This run uses the ASAP7 PDK with modified .lib files. The gates' delay, capacitance and power values were changed, so the results differ from those of the original ASAP7. The other PDK files (.lef, .gds, wire RC) are unchanged.

==> src/rtl/alu_request_arbiter.sv <==
// rtl/alu_request_arbiter.sv - shares one ALU between two requesters, iterating each command Count times
// Optional macro ALU_ARB_RR_EN: round-robin arbitration; undefined gives fixed priority with Req0 first.
module alu_request_arbiter #(
  parameter int CNT_W = 5
) (
  input  logic             Clock,
  input  logic             Reset,
  input  logic             Req0,
  input  logic             Req1,
  input  logic [4:0]       FunSel0,
  input  logic [4:0]       FunSel1,
  input  logic [31:0]      A0,
  input  logic [31:0]      A1,
  input  logic [31:0]      B0,
  input  logic [31:0]      B1,
  input  logic [CNT_W-1:0] Cnt0,
  input  logic [CNT_W-1:0] Cnt1,
  output logic             Ack0,
  output logic             Ack1,
  output logic             Done0,
  output logic             Done1,
  output logic [31:0]      Result,
  output logic [3:0]       Flags,
  output logic [31:0]      ALU_A,
  output logic [31:0]      ALU_B,
  output logic [4:0]       ALU_FunSel,
  output logic             ALU_WF,
  input  logic [31:0]      ALU_Out,
  input  logic [3:0]       ALU_Flags
);

  typedef enum logic [1:0] {
    ST_IDLE = 2'd0,
    ST_EXEC = 2'd1,
    ST_RESP = 2'd2
  } state_t;

  state_t           state;
  state_t           state_nxt;
  logic [31:0]      accum;
  logic [31:0]      b_reg;
  logic [31:0]      alu_a_hold;
  logic [4:0]       fun_reg;
  logic [CNT_W-1:0] iter;
  logic             owner;
  logic             grant0;
  logic             grant1;
  logic             take;
  logic [CNT_W-1:0] cnt_sel;

`ifdef ALU_ARB_RR_EN
  // rr_ptr names the requester that wins the next simultaneous request.
  logic rr_ptr;

  always_ff @(posedge Clock or posedge Reset) begin
    if (Reset) begin
      rr_ptr <= 1'b0;
    end else if (take) begin
      rr_ptr <= ~grant1;
    end
  end

  assign grant1 = Req1 & (~Req0 | rr_ptr);
`else
  assign grant1 = Req1 & ~Req0;
`endif
  assign grant0 = Req0 & ~grant1;

  assign cnt_sel = grant1 ? Cnt1 : Cnt0;

  // The ALU sees the live accumulator only while iterating; otherwise the last driven value is held.
  assign ALU_A      = (state == ST_EXEC) ? accum : alu_a_hold;
  assign ALU_B      = b_reg;
  assign ALU_FunSel = fun_reg;

  always_ff @(posedge Clock or posedge Reset) begin
    if (Reset) begin
      state <= ST_IDLE;
    end else begin
      state <= state_nxt;
    end
  end

  always_comb begin
    state_nxt = state;
    Ack0      = 1'b0;
    Ack1      = 1'b0;
    take      = 1'b0;
    ALU_WF    = 1'b0;
    case (state)
      ST_IDLE: begin
        if ((Req0 | Req1) && !Reset) begin
          take      = 1'b1;
          Ack0      = grant0;
          Ack1      = grant1;
          state_nxt = ST_EXEC;
        end
      end
      ST_EXEC: begin
        ALU_WF = 1'b1;
        if (iter == CNT_W'(1)) begin
          state_nxt = ST_RESP;
        end
      end
      ST_RESP: begin
        state_nxt = ST_IDLE;
      end
      default: begin
        state_nxt = ST_IDLE;
      end
    endcase
  end

  always_ff @(posedge Clock or posedge Reset) begin
    if (Reset) begin
      accum      <= 32'd0;
      b_reg      <= 32'd0;
      alu_a_hold <= 32'd0;
      fun_reg    <= 5'd0;
      iter       <= CNT_W'(1);
      owner      <= 1'b0;
      Result     <= 32'd0;
      Flags      <= 4'd0;
      Done0      <= 1'b0;
      Done1      <= 1'b0;
    end else begin
      Done0 <= 1'b0;
      Done1 <= 1'b0;
      case (state)
        ST_IDLE: begin
          if (take) begin
            owner   <= grant1;
            fun_reg <= grant1 ? FunSel1 : FunSel0;
            b_reg   <= grant1 ? B1 : B0;
            accum   <= grant1 ? A1 : A0;
            iter    <= (cnt_sel == '0) ? CNT_W'(1) : cnt_sel;
          end
        end
        ST_EXEC: begin
          accum      <= ALU_Out;
          alu_a_hold <= accum;
          if (iter != CNT_W'(1)) begin
            iter <= iter - CNT_W'(1);
          end
        end
        ST_RESP: begin
          // ALU_Flags already holds the flags written by the final iteration.
          Result <= accum;
          Flags  <= ALU_Flags;
          Done0  <= ~owner;
          Done1  <= owner;
        end
        default: begin
        end
      endcase
    end
  end

endmodule

==> config.mk <==
export PLATFORM = asap7
export DESIGN_NAME = alu_request_arbiter
export DESIGN_NICKNAME = d
export VERILOG_FILES = /design/src/rtl/alu_request_arbiter.sv
export SDC_FILE = /design/constraint.sdc
export NUM_CORES = 1
export LEC_CHECK = 0
export BC_NLDM_LIB_FILES = /design/modified/asap7sc7p5t_AO_RVT_FF_nldm_211120.lib /design/modified/asap7sc7p5t_INVBUF_RVT_FF_nldm_220122.lib /design/modified/asap7sc7p5t_OA_RVT_FF_nldm_211120.lib /design/modified/asap7sc7p5t_SIMPLE_RVT_FF_nldm_211120.lib /design/modified/asap7sc7p5t_SEQ_RVT_FF_nldm_220123.lib
export BUFFER_PORTS_ARGS = -buffer_cell BUFx4_ASAP7_75t_R
export CAP_MARGIN = 20
export CORE_MARGIN = 1
export CORE_UTILIZATION = 50
export CORNER = BC
export DETAILED_ROUTE_END_ITERATION = 16
export PLACE_DENSITY = 0.81
export SYNTH_ARGS = -nofsm -noshare
export SYNTH_HDL_FRONTEND = slang
export SYNTH_SLANG_ARGS = --single-unit
==> constraint.sdc <==
# times in ps, capacitances in fF
create_clock -name Clock -period 530 [get_ports Clock]
set_clock_uncertainty 15 [all_clocks]
set_input_delay 26.5 -clock Clock [delete_from_list [all_inputs] [get_ports Clock]]
set_output_delay 26.5 -clock Clock [all_outputs]
set_load 1 [all_outputs]
==> asap7_excerpts/config.mk <==
# From asap7/config.mk (excerpt)
# A value set with ?= is a default, which the design's own settings replace.
export DONT_USE_CELLS          = *x1p*_ASAP7* *xp*_ASAP7*
export DONT_USE_CELLS          += SDF* ICG*
export IO_PLACER_H             ?= M4
export IO_PLACER_V             ?= M5
export PLACE_DENSITY ?= 0.60
export MIN_ROUTING_LAYER       ?= M2
export MIN_CLK_ROUTING_LAYER   ?= M4
export MAX_ROUTING_LAYER       ?= M7
==> asap7_excerpts/tech.lef <==
# From asap7/lef/asap7_tech_1x_201209.lef (excerpt)
LAYER M1
  TYPE ROUTING ;
  DIRECTION VERTICAL ;
  PITCH 0.036 ;
  WIDTH 0.018 ;
END M1
LAYER M2
  TYPE ROUTING ;
  DIRECTION HORIZONTAL ;
  WIDTH 0.018 ;
  PITCH 0.045 0.036 ;
END M2
LAYER M3
  TYPE ROUTING ;
  DIRECTION VERTICAL ;
  PITCH 0.036 ;
  WIDTH 0.018 ;
END M3
LAYER M4
  TYPE ROUTING ;
  DIRECTION HORIZONTAL ;
  PITCH 0.048 ;
  WIDTH 0.024 ;
END M4
LAYER M5
  TYPE ROUTING ;
  DIRECTION VERTICAL ;
  PITCH 0.048 ;
  WIDTH 0.024 ;
END M5
LAYER M6
  TYPE ROUTING ;
  DIRECTION HORIZONTAL ;
  PITCH 0.064 ;
  WIDTH 0.032 ;
END M6
LAYER M7
  TYPE ROUTING ;
  DIRECTION VERTICAL ;
  PITCH 0.064 ;
  WIDTH 0.032 ;
  TYPE ROUTING ;
  DIRECTION VERTICAL ;
END M7
# From asap7/lef/asap7sc7p5t_28_R_1x_220121a.lef (excerpt)
SITE asap7sc7p5t
  CLASS CORE ;
  SIZE 0.054 BY 0.270 ;
END asap7sc7p5t
==> asap7_excerpts/setRC.tcl <==
# From asap7/setRC.tcl (excerpt)
# Resistance in kohm and capacitance in fF, per um of wire. Final timing uses extracted values instead.
set_layer_rc -layer M2 -resistance 4.62311E-02 -capacitance 1.84542E-01
set_layer_rc -layer M3 -resistance 3.63251E-02 -capacitance 1.53955E-01
set_layer_rc -layer M4 -resistance 2.03083E-02 -capacitance 1.89434E-01
set_layer_rc -layer M5 -resistance 1.93005E-02 -capacitance 1.71593E-01
set_layer_rc -layer M6 -resistance 1.18619E-02 -capacitance 1.76146E-01
set_layer_rc -layer M7 -resistance 1.25311E-02 -capacitance 1.47030E-01
set_wire_rc -signal -resistance 3.23151E-02 -capacitance 1.73323E-01
set_wire_rc -clock -resistance 5.13971E-02 -capacitance 1.44549E-01
==> asap7_excerpts/modified/cells.lib <==
/* modified .lib (not the original values) */
/* An excerpt, not the whole library; the values are the modified ones that the flow read. It holds,
   for a selection of cell families, the type with the most instances after synthesis of run 1. It
   also covers part of the worst setup path after layout of run 1. Delay tables are given for some
   arcs of that path, cut to the rows and columns near its slews and loads. The other tables are
   samples, cut to their first index points. All files have the units and conditions of the first.
   Everything else is left out. */
/* /design/modified/asap7sc7p5t_AO_RVT_FF_nldm_211120.lib (modified) */
library (asap7sc7p5t_AO_RVT_FF_nldm_211120) {
  delay_model : table_lookup;
  capacitive_load_unit (1,ff);
  leakage_power_unit : "1pW";
  time_unit : "1ps";
  voltage_unit : "1V";
  nom_voltage : 0.77;
  lu_table_template (delay_template_7x7_x1) {
    variable_1 : input_net_transition;
    variable_2 : total_output_net_capacitance;
  }
  cell (AO21x1_ASAP7_75t_R) {
    area : 0.08748;
    leakage_power () {
      value : 76.274;
    }
    pin (Y) {
      direction : output;
      function : "(A1 * A2) + (B)";
    }
    pin (A1) {
      direction : input;
      capacitance : 0.465006;
    }
    pin (A2) {
      direction : input;
      capacitance : 0.47563;
    }
    pin (B) {
      direction : input;
      capacitance : 0.475847;
    }
  }
  cell (AOI21x1_ASAP7_75t_R) {
    area : 0.11664;
    pin (Y) {
      direction : output;
      function : "(!A1 * !B) + (!A2 * !B)";
      timing () {
        related_pin : "A2";
        timing_sense : negative_unate;
        timing_type : combinational;
        cell_fall (delay_template_7x7_x1) {
          index_1 ("40, 80");
          index_2 ("0.36, 0.72, 1.44, 2.88");
          values ( \
            "11.8016, 13.437, 16.4568, 21.5376", \
            "14.2387, 16.322, 20.215, 26.7252" \
          );
        }
      }
    }
    pin (A1) {
      direction : input;
      capacitance : 0.929842;
    }
    pin (A2) {
      direction : input;
      capacitance : 0.817327;
    }
    pin (B) {
      direction : input;
      capacitance : 0.931215;
    }
  }
}
/* /design/modified/asap7sc7p5t_INVBUF_RVT_FF_nldm_220122.lib (modified) */
library (asap7sc7p5t_INVBUF_RVT_FF_nldm_211120) {
  lu_table_template (delay_template_7x7_x1) {
    variable_1 : input_net_transition;
    variable_2 : total_output_net_capacitance;
  }
  cell (BUFx2_ASAP7_75t_R) {
    area : 0.0729;
    leakage_power () {
      value : 102.635;
    }
    pin (Y) {
      direction : output;
      function : "A";
    }
    pin (A) {
      direction : input;
      capacitance : 0.444322;
    }
  }
  cell (BUFx4_ASAP7_75t_R) {
    area : 0.10206;
    pin (Y) {
      direction : output;
      function : "A";
      timing () {
        related_pin : "A";
        timing_sense : positive_unate;
        timing_type : combinational;
        cell_fall (delay_template_7x7_x1) {
          index_1 ("20, 40");
          index_2 ("2.88, 5.76");
          values ( \
            "27.9884, 31.0266", \
            "35.2576, 38.359" \
          );
        }
      }
    }
    pin (A) {
      direction : input;
      capacitance : 0.448114;
    }
  }
  cell (INVx1_ASAP7_75t_R) {
    area : 0.04374;
    leakage_power () {
      value : 47.9458;
    }
    pin (Y) {
      direction : output;
      function : "!A";
    }
    pin (A) {
      direction : input;
      capacitance : 0.670042;
    }
  }
  cell (INVx3_ASAP7_75t_R) {
    area : 0.0729;
    pin (Y) {
      direction : output;
      function : "!A";
      timing () {
        related_pin : "A";
        timing_sense : negative_unate;
        timing_type : combinational;
        cell_fall (delay_template_7x7_x1) {
          index_1 ("40, 80, 160");
          index_2 ("46.08, 92.16");
          values ( \
            "53.2313, 91.5932", \
            "67.2237, 105.416", \
            "88.0334, 133.097" \
          );
        }
      }
    }
    pin (A) {
      direction : input;
      capacitance : 1.92026;
    }
  }
}
/* /design/modified/asap7sc7p5t_OA_RVT_FF_nldm_211120.lib (modified) */
library (asap7sc7p5t_OA_RVT_FF_nldm_211120) {
  lu_table_template (delay_template_7x7_x1) {
    variable_1 : input_net_transition;
    variable_2 : total_output_net_capacitance;
  }
  power_lut_template (power_template_7x7_x1) {
    variable_1 : input_transition_time;
    variable_2 : total_output_net_capacitance;
  }
  cell (OA21x2_ASAP7_75t_R) {
    area : 0.10206;
    leakage_power () {
      value : 114.841;
    }
    pin (Y) {
      direction : output;
      function : "(A1 * B) + (A2 * B)";
      timing () {
        related_pin : "A1";
        timing_sense : positive_unate;
        timing_type : combinational;
        cell_rise (delay_template_7x7_x1) {
          index_1 ("5, 10, 20");
          index_2 ("1.44, 2.88, 5.76");
          values ( \
            "15.6223, 18.15, 22.4796", \
            "17.0821, 19.6103, 23.9366", \
            "19.8808, 22.383, 26.7005" \
          );
        }
      }
      internal_power () {
        related_pin : "B";
        when : "(!A1 * A2)";
        rise_power (power_template_7x7_x1) {
          index_1 ("5, 10");
          index_2 ("1.44, 2.88");
          values ( \
            "0.201201, 0.210512", \
            "0.195734, 0.204427" \
          );
        }
      }
    }
    pin (A1) {
      direction : input;
      capacitance : 0.51942;
    }
    pin (A2) {
      direction : input;
      capacitance : 0.544732;
    }
    pin (B) {
      direction : input;
      capacitance : 0.53451;
    }
  }
}
/* /design/modified/asap7sc7p5t_SIMPLE_RVT_FF_nldm_211120.lib (modified) */
library (asap7sc7p5t_SIMPLE_RVT_FF_nldm_250407) {
  lu_table_template (delay_template_7x7) {
    variable_1 : input_net_transition;
    variable_2 : total_output_net_capacitance;
  }
  power_lut_template (power_template_7x7) {
    variable_1 : input_transition_time;
    variable_2 : total_output_net_capacitance;
  }
  cell (AND3x1_ASAP7_75t_R) {
    area : 0.08748;
    cell_leakage_power : 100.592;
    leakage_power () {
      value : 100.592;
    }
    pin (Y) {
      direction : output;
      function : "(A * B * C)";
      timing () {
        related_pin : "A";
        timing_sense : positive_unate;
        timing_type : combinational;
        cell_rise (delay_template_7x7) {
          index_1 ("5, 10, 20");
          index_2 ("0.72, 1.44, 2.88");
          values ( \
            "22.6085, 26.283, 32.5573", \
            "24.4109, 28.0649, 34.3296", \
            "27.9837, 31.6569, 37.9413" \
          );
        }
      }
      internal_power () {
        related_pin : "C";
        rise_power (power_template_7x7) {
          index_1 ("5, 10");
          index_2 ("0.72, 1.44");
          values ( \
            "0.253487, 0.260371", \
            "0.246013, 0.252823" \
          );
        }
      }
    }
    pin (A) {
      direction : input;
      capacitance : 0.476925;
    }
    pin (B) {
      direction : input;
      capacitance : 0.447086;
    }
    pin (C) {
      direction : input;
      capacitance : 0.471154;
    }
  }
  cell (NAND2x1_ASAP7_75t_R) {
    area : 0.08748;
    cell_leakage_power : 84.7064;
    leakage_power () {
      value : 84.7064;
    }
    pin (Y) {
      direction : output;
      function : "(!A) + (!B)";
    }
    pin (A) {
      direction : input;
      capacitance : 0.917133;
    }
    pin (B) {
      direction : input;
      capacitance : 0.918467;
    }
  }
  cell (NAND2x2_ASAP7_75t_R) {
    area : 0.1458;
    pin (Y) {
      direction : output;
      function : "(!A) + (!B)";
      timing () {
        related_pin : "A";
        timing_sense : negative_unate;
        timing_type : combinational;
        cell_rise (delay_template_7x7) {
          index_1 ("80, 160");
          index_2 ("11.52, 23.04, 46.08");
          values ( \
            "48.9805, 68.5703, 101.97", \
            "66.7358, 92.6372, 132.419" \
          );
        }
      }
    }
    pin (A) {
      direction : input;
      capacitance : 1.78423;
    }
    pin (B) {
      direction : input;
      capacitance : 1.8885;
    }
  }
  cell (NOR2x1_ASAP7_75t_R) {
    area : 0.08748;
    cell_leakage_power : 49.5427;
    leakage_power () {
      value : 49.5427;
    }
    pin (Y) {
      direction : output;
      function : "(!A * !B)";
      timing () {
        related_pin : "A";
        timing_sense : negative_unate;
        timing_type : combinational;
        cell_rise (delay_template_7x7) {
          index_1 ("5, 10, 20");
          index_2 ("0.72, 1.44, 2.88");
          values ( \
            "6.79579, 8.68784, 12.3885", \
            "8.01646, 9.9689, 13.688", \
            "9.58907, 11.9169, 16.0495" \
          );
        }
      }
    }
    pin (A) {
      direction : input;
      capacitance : 0.81708;
    }
    pin (B) {
      direction : input;
      capacitance : 0.828143;
    }
  }
  cell (OR3x1_ASAP7_75t_R) {
    area : 0.08748;
    cell_leakage_power : 136.149;
    leakage_power () {
      value : 136.149;
    }
    pin (Y) {
      direction : output;
      function : "(A) + (B) + (C)";
      timing () {
        related_pin : "A";
        timing_sense : positive_unate;
        timing_type : combinational;
        cell_rise (delay_template_7x7) {
          index_1 ("5, 10");
          index_2 ("0.72, 1.44");
          values ( \
            "13.1809, 15.9273", \
            "15.0377, 17.7875" \
          );
        }
      }
    }
    pin (A) {
      direction : input;
      capacitance : 0.457587;
    }
    pin (B) {
      direction : input;
      capacitance : 0.429231;
    }
    pin (C) {
      direction : input;
      capacitance : 0.452388;
    }
  }
  cell (TIEHIx1_ASAP7_75t_R) {
    area : 0.04374;
    cell_leakage_power : 1.34916;
    leakage_power () {
      value : 1.34916;
    }
    pin (H) {
      direction : output;
      function : "1";
    }
  }
}
/* /design/modified/asap7sc7p5t_SEQ_RVT_FF_nldm_220123.lib (modified) */
library (asap7sc7p5t_SEQ_RVT_FF_nldm_220123) {
  lu_table_template (delay_template_7x7) {
    variable_1 : input_net_transition;
    variable_2 : total_output_net_capacitance;
  }
  power_lut_template (passive_power_template_7x1) {
    variable_1 : input_transition_time;
  }
  cell (DFFASRHQNx1_ASAP7_75t_R) {
    area : 0.37908;
    leakage_power () {
      value : 232.619;
    }
    pin (QN) {
      direction : output;
      function : "IQN";
      timing () {
        related_pin : "CLK";
        timing_sense : non_unate;
        timing_type : rising_edge;
        cell_rise (delay_template_7x7) {
          index_1 ("10, 20");
          index_2 ("1.44, 2.88, 5.76");
          values ( \
            "63.8415, 72.7068, 87.4143", \
            "67.958, 76.8225, 91.5346" \
          );
        }
      }
    }
    pin (CLK) {
      direction : input;
      capacitance : 0.493089;
      internal_power () {
        when : "(!D * !RESETN * !SETN * !QN)";
        rise_power (passive_power_template_7x1) {
          index_1 ("5, 10, 20");
          values ( \
            "0.34119, 0.336253, 0.331471" \
          );
        }
      }
    }
    pin (D) {
      direction : input;
      capacitance : 0.61096;
    }
    pin (RESETN) {
      direction : input;
      capacitance : 0.786851;
    }
    pin (SETN) {
      direction : input;
      capacitance : 1.14117;
    }
    ff (IQN,IQNN) {
      clear : "!SETN";
      clocked_on : "CLK";
      next_state : "!D";
      preset : "!RESETN";
    }
  }
}
Results with the modified .lib:
=== Word-level counts from Yosys, hierarchy flattened ===
Index checks and enable logic that the tools add are counted.

* Bits in registers: 147
* Bits of input ports: 188
* Output and inout port bits: 110
* Word-level logic and storage cells: 58

* Add/subtract/negate cells: 1
* Equality and inequality tests: 8
* Multiplexer cells: 23
* Bitwise operators: 6
* Reductions and logical operators: 9

{| class="wikitable"
|+ Operator list
! kind !! number
|-
| $mux 32 || 4
|-
| $pmux 32 s2 || 1
|-
| $mux 5 || 5
|-
| $pmux 5 s2 || 1
|-
| $mux 1 || 9
|-
| $reduce_and 2->1 || 3
|-
| $eq 5x1->1 const B || 1
|-
| $logic_not 5->1 || 1
|-
| $ne 5x1->1 const B || 1
|-
| $sub 5x1->5 const B || 1
|-
| $mux 2 || 2
|-
| $ne 2x1->1 const B || 2
|-
| $ne 2x2->1 const B || 2
|-
| $pmux 2 s2 || 1
|-
| $not 1->1 || 3
|-
| $reduce_and 3->1 || 1
|-
| $and 1x1->1 || 2
|-
| $eq 2x1->1 const B || 1
|-
| $eq 2x2->1 const B || 1
|-
| $logic_not 2->1 || 1
|-
| $reduce_bool 2->1 || 1
|-
| $logic_and 1x1->1 || 1
|-
| $logic_not 1->1 || 1
|-
| $or 1x1->1 || 1
|}

=== Depth between registers and ports, before layout ===
Gate-level depths: netlist of run 1.

* Depth in word-level cells: 7
* Gate-level depth with buffers: 7
* Mapped depth without buffers: 6

=== Least setup slack after synthesis of run 1 ===
Ideal clock, no wire load.

* Kind: register -> register
* Start: reg state[0]
* End: reg b_reg[0] (netlist: ALU_B[0])
* Library setup time: 22.3 ps
* Arrival time: 203.8 ps
* Setup slack: 289.0 ps
* Stages on the path, launching flop included: 8
* Buffers on the path: 3
* Path through: DFFASRHQNx1 -> INVx3 -> OR4x1 -> BUFx3 -> BUFx12f -> BUFx12f -> NAND2x1 -> OA21x2

* Cells in the longest elaborated chain, start to end: 3

{| class="wikitable"
|+ RTL lines
! element !! line !! text
|-
| start, declared || 38 || <nowiki>state_t state;</nowiki>
|-
| start signal, assigned || 80 || <nowiki>state <= state_nxt;</nowiki>
|-
| $logic_not 2->1 (*) || 90, 129 ||
|-
| $mux 1 || 90 || <nowiki>case (state)</nowiki>
|-
| $reduce_and 2->1 (no line) (*) || - ||
|-
| end signal, assigned || 134 || <nowiki>b_reg <= grant1 ? B1 : B0;</nowiki>
|-
| end, declared || 41 || <nowiki>logic [31:0] b_reg;</nowiki>
|}

Every way passes the cells marked *; elsewhere a longest branch is shown, timed or not.
A chain may end at the register's enable or synchronous reset.

=== Final worst setup path of run 1 ===
* Start: reg state[0]
* End: out ALU_A[20]

* Cells in the longest elaborated chain, start to end: 2

{| class="wikitable"
|+ RTL lines
! element !! line !! text
|-
| $eq 2x1->1 || 72 || <nowiki>assign ALU_A = (state == ST_EXEC) ? accum : alu_a_hold;</nowiki>
|-
| $mux 32 || - ||
|-
| end, declared || 24 || <nowiki>output logic [31:0] ALU_A,</nowiki>
|}

No other way between the ends.

=== Cells and area after synthesis of run 1, for the excerpt's cell types ===
{| class="wikitable"
|+ Instances and area
! cell type !! number !! total area (µm²)
|-
| DFFASRHQNx1 || 147 || 55.725
|-
| AND3x1 || 143 || 12.510
|-
| AO21x1 || 110 || 9.623
|-
| OA21x2 || 107 || 10.920
|-
| NAND2x1 || 105 || 9.185
|-
| INVx1 || 85 || 3.718
|-
| BUFx2 || 50 || 3.645
|-
| AOI21x1 || 33 || 3.849
|-
| NOR2x1 || 5 || 0.437
|-
| OR3x1 || 4 || 0.350
|-
| NAND2x2 || 1 || 0.146
|-
| INVx3 || 1 || 0.073
|-
| TIEHIx1 || 1 || 0.044
|-
| other types (10) || 36 || 4.126
|-
| all cells || 828 || 114.351
|}

=== Cell delays on the worst setup path of the routed design of run 1 ===
Loads are pin plus wire capacitance. Wire resistance can move a delay away from a plain table lookup.

* Kind: register -> output
* Launch clock arrival: 67.4 ps

{| class="wikitable"
|+ Arc by arc
! cell type !! pins !! edges !! wire delay to the input (ps) !! input transition (ps) !! output load (fF) !! cell delay (ps) !! arrival at the output (ps)
|-
| DFFASRHQNx1 || CLK -> QN || rise -> rise || 0.0 || 14.3 || 4.53 || 82.8 || 150.2
|-
| INVx3 || A -> Y || rise -> fall || 0.3 || 58.0 || 49.71 || 45.7 || 196.2
|-
| NAND2x2 || A -> Y || fall -> rise || 7.1 || 114.2 || 35.45 || 94.9 || 298.2
|-
| BUFx3 || A -> Y || rise -> rise || 1.7 || 148.0 || 25.16 || 56.9 || 356.8
|-
| AOI21x1 || A2 -> Y || rise -> fall || 6.2 || 71.5 || 1.42 || 19.3 || 382.3
|-
| BUFx4 || A -> Y || fall -> fall || 0.1 || 25.8 || 1.46 || 28.6 || 410.9
|}

* Arrival time: 411.1 ps
* Data required time: 488.5 ps
* Setup slack: 77.4 ps

Results with the modified .lib:
==> results of run 1 <==
==> registers in the layout, indices dropped and copies added, names as in the netlist <==
signal      count
Result         32
alu_a_hold     32
iter            5
Done1           1
ALU_B          32
ALU_FunSel      5
accum          32
Done0           1
Flags           4
owner           1
state           2
==> worst max-delay path, delay by kind of cell (launching register included) <==
family / cells / cell delay [ps]
AOI/OAI and AO/OA: 1 / 19
buffers and inverters: 3 / 131
DFF: 1 / 83
and+or+nand+nor: 1 / 95
==> layout make-up <==
cell class | count | share of cell area, %
Inverter | 86 | 2.26
Tap cell | 110 | 1.89
Clock inverter | 9 | 0.577
Clock buffer | 23 | 2.68
Timing Repair Buffer | 502 | 27.0
Sequential cell | 147 | 32.9
Tie cell | 147 | 3.80
Multi-Input combinational cell | 523 | 28.9
==> report_power, final <==
group          leakage, nW  switching (mW)  internal [mW]  total [mW]
sequential            21.3           0.131          0.751       0.882
combinational         82.5           0.471          0.746        1.22
clock                 5.93           0.166          0.268       0.434
==> stage by stage <==
step	utilization [%]	hold WS, ps	instances	power [mW]	setup WS, ps
floorplan	-	23.5	974	1.58	49.5
global placement	66.7	39.7	1318	2.01	154
detailed placement	66.8	22.1	1319	2.02	149
CTS	75.7	0.583	1546	2.53	73.0
global route	75.7	0.922	1547	2.61	58.1
finish	75.7	4.26	1547	2.53	77.4
==> cell families (layout without fill, tap and decap cells) <==
logic type	count (synthesis)	in the layout	synth area share [%]
flip-flops	147	147	48.7
other	1	147	0.0383
AND/OR/NAND/NOR	264	264	20.3
buffers and inverters	157	620	8.57
AO/OA/AOI/OAI	259	259	22.4
==> layer usage <==
layer / vias to the layer above / part of all wire [%]
M1: 3806 / -
M5: 0 / 5.6
M7: - / 0
M4: 188 / 14
M6: 0 / 0
M2: 5382 / 32
M3: 884 / 49
==> path summary, 6_finish.rpt <==
kind                             endpoint  slack [ps]  depth (start not counted)
max in group asynchronous        Flags[0]         408                          7
hold reg to reg            alu_a_hold[16]          40                          1
min in group asynchronous         iter[2]           9                          6
setup reg to reg                 accum[5]         142                          6
setup / recovery                ALU_A[20]          77                          5
hold / removal                   ALU_B[2]           4                          5
==> cells in the final DEF, fill, tap and decap left out <==
cell type / n
AND4x1: 2
OA21x2: 107
BUFx2: 196
CKINVDCx5p33: 1
OAI21x1: 2
INVx3: 2
OR4x1: 2
INVx5: 3
BUFx6f: 5
BUFx16f: 3
OR3x1: 4
OAI22x1: 2
AND3x1: 143
NAND2x2: 3
INVx2: 3
NOR2x1: 5
DFFASRHQNx1: 147
INVx1: 84
AO22x2: 2
OA211x2: 2
BUFx10: 16
NAND2x1: 103
INVx4: 2
AOI21x1: 33
AND2x2: 1
TIEHIx1: 147
OR4x2: 1
AO21x1: 110
BUFx4: 298
BUFx3: 7
AO32x1: 1
==> what timing repair did <==
action,CTS,global route
hold buffers,195,1
gates resized for setup,0,0
hold endpoints to repair,154,1
==> results.json, run 1 <==
{
  "io_buffers": 297,
  "drt_first_pass_iters": 4,
  "rows": 55,
  "layout_min_cycle_time_ps": 453,
  "max_clock_freq_ghz": 2.21,
  "hold_viol_final": 0,
  "cap_violations": 0,
  "required_ps": 489,
  "finalSetupViolations": 0,
  "grt_pass1_wl_mm": 4.93,
  "status": "finished, final reports clean",
  "synth.distinct_cells": 23,
  "worst_pin_slew_ps": 184,
  "grt_pass1_vias": 9708,
  "cp-end-kind": "output port",
  "criticalPathCategory": "reg -> out",
  "cp.arrival_ps": 411,
  "r2r_start": "state[0]",
  "crit_path_start_kind": "flop",
  "ys_ff_latch": 147,
  "cts_root_buffer": "BUFx4",
  "p_leak_nw": 110,
  "fin_crit_sh_pct": 85.4,
  "grtUsagem3_pct": 25.2,
  "slew_viol_final": 0,
  "cts_tree": "done",
  "grt_start_max_net_pins": 78,
  "num_vias": 10260,
  "ir_drop_v": 0.00610,
  "synth_common_cells": "DFFASRHQNx1 (147), AND3x1 (143), AO21x1 (110)",
  "rsz0062_at_grt": "no",
  "relSlewSlack_pct": 42.4,
  "h-tree-depth": 4,
  "nFillCells": 1011,
  "core_area_um2": 224,
  "ys.flop_type": "DFFASRHQNx1",
  "vias_per_cell": 6.63,
  "postCtsSetupRepairBufs": 0,
  "syn-mean-instance-area_um2": 0.138,
  "min_path_type": "in -> reg",
  "numCtsBuffers": 17,
  "yosysTopAreaCell": "DFFASRHQNx1",
  "cp_slowest_cell": "NAND2x2",
  "path_cells": "INVx3, NAND2x2, BUFx3, AOI21x1, BUFx4",
  "synth_top_area_share_pct": 48.7,
  "syn-cell-area_um2": 114,
  "post-synth-top-count-cell": "DFFASRHQNx1",
  "clock_path_buffers": 2,
  "clk_latency_ps": 67,
  "synth-async-reset-ratio_pct": 100,
  "wl_m4_um": 434,
  "wl_mm": 3.13,
  "start_util_pct": 51.1,
  "power_density_nw_per_um2": 15000,
  "grtUsagem2_pct": 27.2,
  "multiInputGateArea_um2": 48.9,
  "die_w_um": 17.1,
  "worst_path_largest_cell_delay_ps": 95,
  "drt-initial-drc-count": 248,
  "wl_per_cell_um": 2.02,
  "io_pins": 298,
  "dieArea_um2": 293,
  "grt.busiest_layer": "M2",
  "place_area_um2": 150,
  "track_usage_pct": 12.8,
  "yosysSeqAreaShare_pct": 48.7,
  "ys_warn_count": 1,
  "area_growth_pct": 48.1,
  "wl_m3_mm": 1.53,
  "design_area_um2": 169,
  "drive_above_1_share_pct": 45.4,
  "crit_start": "state[0]",
  "min_from": "B1[2]",
  "path_clk_slew_ps": 15,
  "clock-sinks": 147,
  "die_y_um": 17.1,
  "seq_area_um2": 55.7,
  "use_m4_pct": 6.10,
  "crit_fanout": 73,
  "antenna_cells": 0,
  "dp_hpwl_mm": 2.06,
  "wl_m2_um": 991,
  "drc": 0,
  "ant_nets": 0,
  "place_congestion": 0.560,
  "overflow": 0,
  "final.setup.tns_ps": 0,
  "synthCells": 828,
  "synthTopCellsByArea": "DFFASRHQNx1 (49%), AND3x1 (11%), OA21x2 (9.5%)",
  "nets": 1612
}
(Power assumes the default switching activity.)
==> inputs of run 2 (changes only) <==
--- a/config.mk
+++ b/config.mk
@@ -12,7 +12,8 @@
 export CORE_UTILIZATION = 50
 export CORNER = BC
 export DETAILED_ROUTE_END_ITERATION = 16
-export PLACE_DENSITY = 0.81
+export PLACE_DENSITY_LB_ADDON = 0.1
+export SLEW_MARGIN = 15
 export SYNTH_ARGS = -nofsm -noshare
 export SYNTH_HDL_FRONTEND = slang
 export SYNTH_SLANG_ARGS = --single-unit
Results with the modified .lib:
==> results.json, run 2 (synthesis results as in run 1) <==
{
  "cap_violations": 0,
  "drive_above_1_share_pct": 45.6,
  "crit_fanout": 73,
  "worst_pin_slew_ps": 186,
  "ant_nets": 0,
  "track_usage_pct": 12.3,
  "multiInputGateArea_um2": 48.9,
  "io_buffers": 297,
  "ir_drop_v": 0.00490,
  "h-tree-depth": 4,
  "wl_mm": 2.98,
  "die_y_um": 17.1,
  "dieArea_um2": 293,
  "fin_crit_sh_pct": 85.7,
  "cts_root_buffer": "BUFx4",
  "cp-end-kind": "output port",
  "cp_slowest_cell": "NAND2x2",
  "grt_pass1_vias": 9835,
  "criticalPathCategory": "reg -> out",
  "start_util_pct": 51.1,
  "antenna_cells": 0,
  "required_ps": 489,
  "relSlewSlack_pct": 41.9,
  "path_clk_slew_ps": 17,
  "layout_min_cycle_time_ps": 454,
  "final.setup.tns_ps": 0,
  "final_common_cell": "BUFx4",
  "clock-sinks": 147,
  "nFillCells": 1104,
  "cpLargestDelayFamily": "buffers and inverters",
  "power_density_nw_per_um2": 15000,
  "place_area_um2": 150,
  "path_cells": "INVx3, NAND2x2, BUFx6f, AOI21x1, BUFx4",
  "grt_start_max_net_pins": 78,
  "dp_hpwl_mm": 2.03,
  "whs_ps": 2.35,
  "cts_tree": "done",
  "worst_path_largest_cell_delay_ps": 97,
  "core_area_um2": 224,
  "power_mw": 2.57,
  "drt_first_pass_iters": 4,
  "min_path_type": "in -> reg",
  "worst-path-buf-inv": 3,
  "io_pins": 298,
  "slew_viol_final": 0,
  "die_w_um": 17.1,
  "finalSetupViolations": 0,
  "crit_path_start_kind": "flop",
  "rows": 55,
  "hold_viol_final": 0,
  "grt_pass1_wl_mm": 4.77,
  "max_clock_freq_ghz": 2.20,
  "p_leak_nw": 111,
  "area_growth_pct": 49.1,
  "seq_area_um2": 55.7,
  "num_vias": 10067,
  "rsz0062_at_grt": "no",
  "nets": 1618,
  "vias_per_cell": 6.48,
  "drt-initial-drc-count": 202,
  "overflow": 0,
  "place_congestion": 0.559,
  "status": "finished, final reports clean",
  "final_cell_mix": "BUFx4 (298), BUFx2 (198), DFFASRHQNx1 (147), TIEHIx1 (147), AND3x1 (143)",
  "cp.arrival_ps": 413,
  "clk_latency_ps": 67,
  "design_area_um2": 170,
  "numCtsBuffers": 17,
  "drc": 0,
  "wl_per_cell_um": 1.92,
  "clock_path_buffers": 2
}
-- run 2: cell types whose count changed in the layout (fill, tap and decap cells not counted) --
cell          delta
BUFx16f          +4
BUFx2            +2
BUFx3            +5
BUFx6f           -3
CKINVDCx5p33     -1
INVx2            -3
INVx4            +2
-- run 2: layer usage --
| layer | track usage, % | routed length, um | vias up | share of wire, % |
|---|---|---|---|---|
| M5 | 5.90 | 213 | 0 | 7.2 |
| M7 | 0 | 0 | - | 0 |
| M2 | 26.0 | 982 | 5308 | 33 |
| M6 | 0 | 0 | 0 | 0 |
| M4 | 4.59 | 326 | 211 | 11 |
| M1 | - | - | 3818 | - |
| M3 | 24.3 | 1460 | 730 | 49 |
-- run 2: stage by stage --
step | cells | worst slack (ps) | utilization [%]
after global routing | 1553 | 65.2 | 76.2
final | 1553 | 75.9 | 76.2
after detailed placement | 1323 | 161 | 67.1
after global placement | 1321 | 168 | 66.8
after floorplan | 974 | 49.5 | -
after CTS | 1551 | 87.0 | 76.1
-- run 2: layout make-up --
class	instances	area share, %
clock inverters	7	0.385
well taps	110	1.88
inverters	86	2.24
multi-input cells	523	28.7
flip-flops and latches	147	32.7
tie cells	147	3.77
repair buffers	508	27.3
clock buffers	25	3.07
-- run 2: what timing repair did --
action | in CTS | in global routing
setup buffers | 0 | 0
resized for setup | 0 | 0
hold endpoints to repair | 133 | 2
hold buffers | 196 | 2
-- run 2: tightest hold or removal path, cell delays in order --
cell and delay [ps]:
BUFx4 18, AND3x1 16, AO21x1 16, BUFx2 15
OA21x2 15
-- run 2: power breakdown --
part           internal (mW)  leakage, nW  total, mW  switching (mW)
Combinational          0.745         83.3       1.21           0.462
Sequential             0.751         21.3      0.883           0.131
Clock                  0.309         6.68      0.476           0.167
Total                   1.81          111       2.57           0.760
-- run 2: worst paths after layout --
check | start | end | slack (ps) | depth (start not counted)
setup / recovery | state[0] | ALU_A[20] | 76 | 5
hold / removal | B1[4] | ALU_B[4] | 2 | 5
setup reg to reg | state[0] | accum[4] | 141 | 6
hold reg to reg | alu_a_hold[13] | alu_a_hold[13] | 40 | 1
max in group asynchronous | Reset | Result[11] | 386 | 8
min in group asynchronous | Reset | iter[1] | 3 | 6
==> inputs of run 3 (changes only) <==
--- a/config.mk
+++ b/config.mk
@@ -8,9 +8,12 @@
 export BC_NLDM_LIB_FILES = /design/modified/asap7sc7p5t_AO_RVT_FF_nldm_211120.lib /design/modified/asap7sc7p5t_INVBUF_RVT_FF_nldm_220122.lib /design/modified/asap7sc7p5t_OA_RVT_FF_nldm_211120.lib /design/modified/asap7sc7p5t_SIMPLE_RVT_FF_nldm_211120.lib /design/modified/asap7sc7p5t_SEQ_RVT_FF_nldm_220123.lib
 export BUFFER_PORTS_ARGS = -buffer_cell BUFx4_ASAP7_75t_R
 export CAP_MARGIN = 20
+export CELL_PAD_IN_SITES_DETAIL_PLACEMENT = 1
+export CELL_PAD_IN_SITES_GLOBAL_PLACEMENT = 1
 export CORE_MARGIN = 1
-export CORE_UTILIZATION = 50
+export CORE_UTILIZATION = 40
 export CORNER = BC
+export CTS_CLUSTER_DIAMETER = 25
 export DETAILED_ROUTE_END_ITERATION = 16
 export PLACE_DENSITY_LB_ADDON = 0.1
 export SLEW_MARGIN = 15
Results with the modified .lib:
==> results.json, run 3 (synthesis results as in run 1) <==
{
  "die_y_um": 18.9,
  "antenna_cells": 0,
  "track_usage_pct": 11.2,
  "rsz0062_at_grt": "no",
  "max_clock_freq_ghz": 2.43,
  "final.setup.tns_ps": 0,
  "ant_nets": 0,
  "path_clk_slew_ps": 16,
  "min_from": "B1[31]",
  "reg2reg_depth": 6,
  "core_area_um2": 282,
  "worst-path-buf-inv": 3,
  "fin_crit_sh_pct": 77.8,
  "place_ws_ps": 197,
  "power_mw": 2.54,
  "required_ps": 489,
  "rows": 62,
  "layout_min_cycle_time_ps": 412,
  "reg2reg_to": "Result[30]",
  "io_buffers": 297,
  "dp_hpwl_mm": 2.17,
  "final_cell_mix": "BUFx4 (298), BUFx2 (207), DFFASRHQNx1 (147), TIEHIx1 (147), AND3x1 (143)",
  "crit_path_start_kind": "flop",
  "clock-sinks": 147,
  "numCtsBuffers": 17,
  "vias_per_cell": 6.49,
  "whs_ps": 2.52,
  "cts_resized": 0,
  "io_pins": 298,
  "slew_viol_final": 0,
  "drt_first_pass_iters": 4,
  "area_growth_pct": 49.6,
  "relSlewSlack_pct": 27.8,
  "crit_fanout": 45,
  "status": "finished, final reports clean",
  "cp.arrival_ps": 371,
  "nets": 1627,
  "start_util_pct": 40.5,
  "cp-end-kind": "output port",
  "fin_ws_ps": 118,
  "worst_path_largest_cell_delay_ps": 83,
  "nFillCells": 2186,
  "hold_path_end": "ALU_B[31]",
  "holdPathStages": 5,
  "clk_latency_ps": 69,
  "finalSetupViolations": 0,
  "cts_tree": "done",
  "grt_pass1_wl_mm": 5.15,
  "p_leak_nw": 111,
  "h-tree-depth": 4,
  "final_common_cell": "BUFx4",
  "cp_slowest_cell": "DFFASRHQNx1",
  "wl_per_cell_um": 2.13,
  "place_congestion": 0.542,
  "drt-initial-drc-count": 228,
  "dieArea_um2": 357,
  "criticalPathCategory": "reg -> out",
  "wl_mm": 3.35,
  "min_path_type": "in -> reg",
  "cpLargestDelayFamily": "buffers and inverters",
  "num_vias": 10210,
  "worst_pin_slew_ps": 231,
  "grt_pass1_vias": 9935,
  "die_w_um": 18.9,
  "r2r_start": "state[1]",
  "drc": 0,
  "ir_drop_v": 0.00416,
  "cap_violations": 0,
  "grt_start_max_net_pins": 77,
  "clock_path_buffers": 2,
  "path_cells": "INVx3, NAND2x2, BUFx6f, AOI21x1, BUFx4",
  "drive_above_1_share_pct": 45.9,
  "final_util_pct": 60.6,
  "r2r_slack_ps": 184,
  "cts_root_buffer": "BUFx4",
  "hold_viol_final": 0,
  "power_density_nw_per_um2": 14900,
  "overflow": 0,
  "postCtsSetupRepairBufs": 0
}
run 3: worst max path at each step:
| stage | from | endpoint | slack [ps] | cells past startpoint |
|---|---|---|---|---|
| 6_report | state[0] | ALU_A[19] | 118 | 5 |
| 5_1_grt | state[0] | ALU_A[18] | 103 | 5 |
| 4_1_cts | state[0] | Ack1 | 127 | 5 |
| 3_5_place_dp | state[1] | Result[25] | 197 | 6 |
| 3_3_place_gp | state[1] | Result[28] | 200 | 6 |
| 2_1_floorplan | Reset | iter[0] | 50 | 1 |
run 3: cell type report:
| class | count | area [um2] | share of cell area, % |
|---|---|---|---|
| Tie cell | 147 | 6.43 | 3.76 |
| Clock buffer | 22 | 4.62 | 2.70 |
| Timing Repair Buffer | 517 | 47.2 | 27.6 |
| Inverter | 86 | 3.82 | 2.23 |
| Multi-Input combinational cell | 523 | 48.9 | 28.6 |
| Clock inverter | 8 | 0.744 | 0.435 |
| Sequential cell | 147 | 55.7 | 32.6 |
| Tap cell | 124 | 3.62 | 2.11 |
run 3: power by group:
part / switching, mW / internal [mW]
Clock: 0.169 / 0.276
Sequential: 0.131 / 0.751
Combinational: 0.473 / 0.744
run 3: layer usage:
layer	vias to the layer above	share of wire [%]	global-route usage, %	wire length, um
M1	3834	-	-	-
M2	5527	35	23.2	1180
M3	657	50	23.1	1680
M4	192	9.6	4.38	323
M5	0	5.2	4.04	174
M6	0	0	0	0
M7	-	0	0	0
run 3: metrics by stage:
stage	cell area, um2	cells
floorplan	121	974
global placement	150	1335
detailed placement	151	1337
CTS	170	1565
finish	171	1574
global route	171	1574
run 3: tightest hold or removal path, stage by stage:
cell and delay (ps):
BUFx4 18, AND3x1 16, AO21x1 16, BUFx2 14, OA21x2 15
run 3: repair_timing:
action	CTS	global route
hold endpoints to repair	190	9
hold buffers	198	9
setup endpoints to repair	0	0
